$ cat config.mk
export PLATFORM = ihp-sg13g2
export DESIGN_NAME = updown_ctrl
export DESIGN_NICKNAME = d
export VERILOG_FILES = /design/src/rtl/updown_ctrl.sv
export SDC_FILE = /design/constraint.sdc
export NUM_CORES = 1
export LEC_CHECK = 0
export ABC_AREA = 1
export BUFFER_PORTS_ARGS = -buffer_cell sg13g2_buf_2
export CORE_UTILIZATION = 25
export DETAILED_ROUTE_END_ITERATION = 8
export GPL_TIMING_DRIVEN = 0
export MAX_ROUTING_LAYER = Metal4
export PLACE_DENSITY = 0.51
export RECOVER_POWER = 100
export SYNTH_ARGS = -nofsm -noshare
export SYNTH_HDL_FRONTEND = slang
export SYNTH_SLANG_ARGS = --single-unit
$ cat constraint.sdc
create_clock -name clk -period 2.4 [get_ports clk]
set_input_delay 0.48 -clock clk [delete_from_list [all_inputs] [get_ports clk]]
set_output_delay 0.48 -clock clk [all_outputs]
set_load 0.005 [all_outputs]
$ cat src/rtl/updown_ctrl.sv
// Button conditioning, direction/run control and count-enable prescaler for the up/down counter.
// Optional single-step button is enabled by defining UPDOWN_CTRL_STEP_EN.

module updown_ctrl_btn #(
  parameter int DB_CYCLES = 4,
  parameter int DB_W      = 20
) (
  input  logic clk,
  input  logic rst,
  input  logic raw,
  output logic press
);

  logic            s1;
  logic            s2;
  logic            level;
  logic [DB_W-1:0] cnt;
  logic            update;

  // The level is accepted on the cycle the disagreement has lasted DB_CYCLES cycles.
  assign update = (s2 != level) && (cnt == DB_W'(DB_CYCLES - 1));
  assign press  = update && s2;

  always_ff @(posedge clk) begin
    if (rst) begin
      s1    <= 1'b0;
      s2    <= 1'b0;
      level <= 1'b0;
      cnt   <= '0;
    end else begin
      s1 <= raw;
      s2 <= s1;
      if (s2 == level) begin
        cnt <= '0;
      end else if (update) begin
        level <= s2;
        cnt   <= '0;
      end else begin
        cnt <= cnt + 1'b1;
      end
    end
  end

endmodule

module updown_ctrl #(
  parameter int DIV       = 5,
  parameter int DIV_W     = 26,
  parameter int DB_CYCLES = 4,
  parameter int DB_W      = 20
) (
  input  logic clk,
  input  logic rst,
  input  logic btn_dir,
  input  logic btn_run,
`ifdef UPDOWN_CTRL_STEP_EN
  input  logic btn_step,
`endif
  output logic tick,
  output logic flag,
  output logic running
);

  typedef enum logic {PAUSE, RUN} state_t;

  state_t             state;
  state_t             state_nx;
  logic [DIV_W-1:0]   presc;
  logic [DIV_W-1:0]   presc_nx;
  logic               tick_nx;
  logic               dir_press;
  logic               run_press;
  logic               step_press;

  updown_ctrl_btn #(.DB_CYCLES(DB_CYCLES), .DB_W(DB_W)) u_dir (
    .clk(clk), .rst(rst), .raw(btn_dir), .press(dir_press)
  );

  updown_ctrl_btn #(.DB_CYCLES(DB_CYCLES), .DB_W(DB_W)) u_run (
    .clk(clk), .rst(rst), .raw(btn_run), .press(run_press)
  );

`ifdef UPDOWN_CTRL_STEP_EN
  updown_ctrl_btn #(.DB_CYCLES(DB_CYCLES), .DB_W(DB_W)) u_step (
    .clk(clk), .rst(rst), .raw(btn_step), .press(step_press)
  );
`else
  assign step_press = 1'b0;
`endif

  // tick is registered from the next prescaler value, so it is high exactly
  // during the cycle in which the prescaler sits at DIV-1.
  always_comb begin
    state_nx = state;
    presc_nx = '0;
    tick_nx  = 1'b0;
    if (run_press) begin
      state_nx = (state == RUN) ? PAUSE : RUN;
    end
    if (state == RUN && state_nx == RUN) begin
      presc_nx = (presc == DIV_W'(DIV - 1)) ? '0 : presc + 1'b1;
    end
    if (state_nx == RUN && presc_nx == DIV_W'(DIV - 1)) begin
      tick_nx = 1'b1;
    end
    if (state == PAUSE && step_press) begin
      tick_nx = 1'b1;
    end
  end

  always_ff @(posedge clk) begin
    if (rst) begin
      state   <= PAUSE;
      presc   <= '0;
      tick    <= 1'b0;
      flag    <= 1'b1;
      running <= 1'b0;
    end else begin
      state   <= state_nx;
      presc   <= presc_nx;
      tick    <= tick_nx;
      running <= (state_nx == RUN);
      if (dir_press) begin
        flag <= ~flag;
      end
    end
  end

endmodule

==> impl_metrics.ini, run 1 <==
[timing]
transition_at_the_pin_with_the_smallest_max_transition_slack_ps = 253
period_minus_slack_ps = 2140
max-slew-margin-rel = 0.899
min_period_over_period = 0.893
max_fanout_violation_count = 1
fmax_ghz = 0.467
clock_skew_ps = 9.53
timing.setup.tns_ps = 0
finalHoldViolations = 0
drv_slew = 0
finalSetupViolCount = 0

[logic_synthesis]
synth_xor_area_frac = 0.0105
multiplexer_share_of_the_synthesized_area = 0
synthDistinctLibCells = 23
synth_comb_area_leader = simple AND/OR/NAND/NOR gates
postSynthRegisterBits = 75
synth_compound_gate_area_share = 0.0223
synthesis.area_per_instance_sq_um = 14.8
ys_warn_count = 1
simple_gate_share_of_the_synthesized_area = 0.384
synthesized_instance_count = 468
ys_seq_area_frac = 0.531
synthesis.area_sq_um = 6920

[setup_path]
critical_path.endpoint_type = flip-flop
path_delay_family = simple AND/OR/NAND/NOR gates
slowest_delay_ps = 210
critPathSlowestCell = sg13g2_dfrbpq_1
reg_to_reg_startpoint = presc[0]
crit_required_ps = 2560
reg2reg_slack_ps = 260
crit_chain = nand3_1 -> nor3_2 -> nand4_1 -> buf_2 -> nor3_2 -> buf_1 -> nand4_1 -> buf_2 -> nor3_2 -> nand4_1 -> nand3_1 -> nand3_1 -> nor3_1
path_buf_inv = 3
worst-path-max-fanout = 8
timing.critical_path.arrival_ps = 2300
setup.worst_path.class = reg2reg
worst_r2r_endpoint = tick
critical_path.startpoint_type = flip-flop
ff2ff_path_depth = 13

[final_layout]
post-route-cell-area_sq_um = 8410
final_net_count = 587
insertedDiodeCount = 0
areaGrowthSynthToFinish_pct = 21.5
top_register = presc
drive_gt1_frac = 0.0631
n_fill_cell = 1817
largest_register_ffs = 26
reg.largest.list = presc: 26 flops, u_dir.cnt: 20 flops, u_run.cnt: 20 flops

[drt]
via_count = 3069
routed_wire_length_per_instance_um = 18.2
drc_errors_left = 0
ant_nets = 0
routed-wl-metal3_mm = 4.54
detail_route.first_pass.iterations = 4
vias_per_cell = 5.24
routedLengthmetal2_mm = 5.95
metal4RoutedLength_um = 151
drt_iter0_drcs = 103
wl_mm = 10.6

[cts]
cts_root_buffer = sg13g2_buf_8
cts_hold_repair.buffers = 0
clk-insertion-delay-late_ps = 300
clockBufferDepth = 2
numClockSinks = 75
cts-htree-levels = 4
cts-buffers-inserted = 17
clk_pin_slew_ps = 30
cts_tree = done

[job]
max-cap-violations = 0

[floorplan]
floorplan.die.height_um = 201
dieWidth_um = 201
floorplan.die_area_sq_um = 40600
n_tap_cell = 0
core_area_sq_um = 27000
cell_rows = 43
initial_core_util = 0.256
design.portCount = 7

[grt]
grt_antenna_before_repair = 0
grt_pass1_vias = 3165
track_usage = 0.0537
first_pass_grt_wire_length_mm = 18.0
grt_overflow_total = 0
largest_net_degree_at_the_start_of_global_routing = 17

[worst_hold_path]
worst_hold_path.endpoint = u_run.s2
hold_path_depth = 1
hold_start = u_run.s1
hold_class = reg2reg

[power]
cellLeakagePower_nw = 1190
vdd_drop_max_mv = 4.34
power.density_cell_area_nw_per_um2 = 375

[run_status]
status = finished with violations
violations = max-fanout violations

[placed_design]
globalplace.congestion = 0.547
port_buffers = 6
hpwl_mm = 8.18
dpl_cell_area_sq_um = 7600
==> layer usage <==
metal   vias up  part of all wire  track usage
Metal1     1737                 -            -
Metal2     1292              0.56       0.0951
Metal3       40              0.43       0.0634
Metal4        0             0.014            0
Metal5        -                 0            -
==> what timing repair did <==
action                     4_1_cts  5_1_grt
setup buffers                    0        4
setup endpoints to repair        0        6
resized for setup                0        2
==> worst max path at each step <==
stage	from	endpoint	slack (ps)	cells past startpoint
6_report	presc[0]	tick	260	13
5_1_grt	presc[0]	tick	-10	13
4_1_cts	presc[0]	tick	130	11
3_5_place_dp	presc[0]	tick	160	11
3_3_place_gp	presc[0]	tick	160	10
2_1_floorplan	presc[0]	presc[25]	560	10
==> cell type report <==
class / instances / area (sq um) / area share
flip-flops and latches: 75 / 3670 / 0.437
multi-input cells: 330 / 2890 / 0.344
clock buffers: 17 / 749 / 0.0891
tie cells: 75 / 544 / 0.0647
inverters: 54 / 294 / 0.0350
repair buffers: 22 / 167 / 0.0199
plain buffers: 8 / 58.1 / 0.00691
clock inverters: 5 / 27.2 / 0.00324
==> through the flow <==
step                std cells  utilization  setup WS [ps]  total power, W  hold WS [ps]
floorplan                 542            -            558         0.00173           246
global route              586        0.311          -12.3         0.00324           273
global placement          548        0.278            162         0.00174           255
CTS                       582        0.310            127         0.00318           262
finish                    586        0.311            258         0.00316           258
detailed placement        560        0.281            159         0.00174           254
==> cell usage in the layout, fill, tap and decap left out, drive strengths merged <==
cell type    n
nand2b       8
dfrbpq      75
and2         7
nand3b       2
buf         47
xnor2        2
inv         59
o21ai        8
xor2         3
nand4       10
nand2       56
nor4        12
tiehi       75
nand3       25
nor2b       24
nor3        58
and3         4
nor2       102
a21oi        9
==> where the power goes <==
part,total [W],internal (W),switching (W)
logic,0.0000324,0.00000664,0.0000257
clock network,0.00143,0.00100,0.000424
registers,0.00170,0.00169,0.00000132
==> worst reg2reg max path: cells and delay by family (launching register included) <==
| family | cells | stage delay (ps) |
|---|---|---|
| buf+inv | 3 | 410 |
| flops | 1 | 210 |
| simple gates | 10 | 1380 |
==> synthesized netlist by cell type <==
master           instances  share of area
sg13g2_nor2b_1          18          0.024
sg13g2_nor2_1          102           0.11
sg13g2_nand4_1          10          0.016
sg13g2_xnor2_1           2         0.0042
sg13g2_inv_1            54          0.042
sg13g2_nor3_1           54          0.071
sg13g2_and2_1            7         0.0092
sg13g2_nor2b_2           6          0.011
sg13g2_nor3_2            4         0.0094
sg13g2_xor2_1            3         0.0063
sg13g2_a21oi_1           9          0.012
sg13g2_and3_1            4         0.0073
sg13g2_buf_1             8         0.0084
sg13g2_nand2_2           2         0.0031
sg13g2_dfrbpq_1         75           0.53
sg13g2_nand3_1          25          0.033
sg13g2_nand2_1          54          0.057
sg13g2_nand3b_1          2         0.0037
sg13g2_nor4_2            3         0.0094
sg13g2_o21ai_1           8          0.010
sg13g2_tiehi             1         0.0010
sg13g2_nand2b_1          8          0.010
sg13g2_nor4_1            9          0.014
==> cell families (layout without fill, tap and decap cells) <==
| group | Yosys count | in the layout |
|---|---|---|
| xor+xnor | 5 | 5 |
| simple gates | 308 | 308 |
| other cells | 1 | 75 |
| flops | 75 | 75 |
| compound gates | 17 | 17 |
| buf+inv | 62 | 106 |
Note: power is estimated with default switching activity, not from simulation.
==> inputs of run 2 (changes only) <==
--- a/config.mk
+++ b/config.mk
@@ -12,7 +12,6 @@
 export GPL_TIMING_DRIVEN = 0
 export MAX_ROUTING_LAYER = Metal4
 export PLACE_DENSITY = 0.51
-export RECOVER_POWER = 100
 export SYNTH_ARGS = -nofsm -noshare
 export SYNTH_HDL_FRONTEND = slang
 export SYNTH_SLANG_ARGS = --single-unit
==> run 2 against run 1 <==
Against the previous run: the run still ends with max-fanout violations unresolved; worst setup slack worse by 3.7 ps; final area is 0.13% higher; via count is 0.16% higher; die area stayed put; largest power group unchanged.
==> impl_metrics.ini, run 2 (synthesis gave the netlist of run 1 again) <==
[final_layout]
post-route-cell-area_sq_um = 8420
n_fill_cell = 1814
areaGrowthSynthToFinish_pct = 21.7
drive_gt1_frac = 0.0717
final_net_count = 587
multi_input_logic_area_sq_um = 2900
top_register = presc
insertedDiodeCount = 0
seq_area_sq_um = 3670
largest_register_ffs = 26
layout_common_cells = sg13g2_nor2_1, sg13g2_dfrbpq_1, sg13g2_tiehi
most_common_cell_after_layout_fill_and_taps_aside = sg13g2_nor2_1
reg.largest.list = presc: 26 flops, u_dir.cnt: 20 flops, u_run.cnt: 20 flops

[floorplan]
dieWidth_um = 201
design.portCount = 7
floorplan.die.height_um = 201
initial_core_util = 0.256
floorplan.die_area_sq_um = 40600
cell_rows = 43
core_area_sq_um = 27000
n_tap_cell = 0

[grt]
grt_pass1_vias = 3165
grt_antenna_before_repair = 0
first_pass_grt_wire_length_mm = 18.0
grt_overflow_total = 0
track_usage = 0.0537
largest_net_degree_at_the_start_of_global_routing = 17

[run_status]
status = finished with violations
violations = max-fanout violations

[setup_path]
critPathSlowestCell = sg13g2_dfrbpq_1
critical_path.startpoint_type = flip-flop
crit_start = presc[0]
slowest_delay_ps = 210
path_buf_inv = 3
crit_required_ps = 2560
timing.critical_path.arrival_ps = 2300
crit_chain = nand3_1 -> nor3_2 -> nand4_1 -> buf_2 -> nor3_2 -> buf_1 -> nand4_1 -> buf_2 -> nor3_2 -> nand4_1 -> nand3_1 -> nand3_1 -> nor3_1
critical_path.endpoint_type = flip-flop
setup.worst_path.class = reg2reg
path_delay_family = simple AND/OR/NAND/NOR gates
worst-path-max-fanout = 8
reg_to_reg_startpoint = presc[0]

[cts]
numClockSinks = 75
cts-buffers-inserted = 17
cts_hold_repair.buffers = 0
cts_root_buffer = sg13g2_buf_8
clk_pin_slew_ps = 30
clockBufferDepth = 2
cts_tree = done
cts-htree-levels = 4
clk-insertion-delay-late_ps = 300

[timing]
drv_slew = 0
min_period_over_period = 0.894
fmax_ghz = 0.466
max-slew-margin-rel = 0.899
finalSetupViolCount = 0
hold_ws_ps = 258
transition_at_the_pin_with_the_smallest_max_transition_slack_ps = 253
timing.setup.tns_ps = 0
period_minus_slack_ps = 2150
max_fanout_violation_count = 1
clock_skew_ps = 8.94
finalHoldViolations = 0

[drt]
drc_errors_left = 0
drt_iter0_drcs = 118
via_count = 3074
wl_mm = 10.7
ant_nets = 0
routed_wire_length_per_instance_um = 18.2
detail_route.first_pass.iterations = 4
vias_per_cell = 5.25

[placed_design]
globalplace.congestion = 0.547
dpl_cell_area_sq_um = 7600
hpwl_mm = 8.18
port_buffers = 6

[worst_hold_path]
hold_start = u_run.s1
hold_class = reg2reg

[power]
power.density_cell_area_nw_per_um2 = 375
cellLeakagePower_nw = 1190
vdd_drop_max_mv = 4.34

[job]
max-cap-violations = 0
## run 2: changes by cell type in the layout (fill, tap and decap cells not counted)
cell            delta
sg13g2_buf_1       -4
sg13g2_buf_2       +4
sg13g2_nand2_1     -1
sg13g2_nand2_2     +1
## run 2: cell type report
class	instances	share of cell area
flip-flops and latches	75	0.436
multi-input cells	330	0.344
clock buffers	17	0.0890
tie cells	75	0.0647
inverters	54	0.0349
repair buffers	22	0.0207
plain buffers	8	0.00690
clock inverters	5	0.00323
## run 2: path summary, 6_finish.rpt
check	end	slack [ps]	cells past startpoint
setup / recovery	tick	250	13
hold / removal	u_run.s2	260	1
setup reg to reg	tick	250	13
hold reg to reg	u_run.s2	260	1
## run 2: metrics by stage
step	power, W	util	instances	worst slack [ps]
2_1_floorplan	0.00173	-	542	558
3_3_place_gp	0.00174	0.278	548	162
3_5_place_dp	0.00174	0.281	560	159
4_1_cts	0.00318	0.310	582	127
5_1_grt	0.00324	0.312	586	-12.3
6_report	0.00315	0.312	586	254
## run 2: report_power, final
group	internal, W	switching (W)
Combinational	0.00000680	0.0000257
Clock	0.00100	0.000423
Sequential	0.00169	0.00000132
Total	0.00270	0.000450
## run 2: repair_timing
action | in CTS | in global routing
gates resized for setup | 0 | 2
setup buffers | 0 | 4
endpoints found under the setup margin | 0 | 6
## run 2: layer usage
layer / vias to the layer above / wire length (um) / track usage
Metal3: 46 / 4570 / 0.0634
Metal5: - / 0 / -
Metal4: 0 / 170 / 0
Metal2: 1292 / 5920 / 0.0951
Metal1: 1736 / - / -
## run 2: worst register-to-register path, delay by kind of cell, from the launching register on
kind                   cells  stage delay [ps]
and+or+nand+nor           10             1380
buffers and inverters      3              410
DFF                        1              210
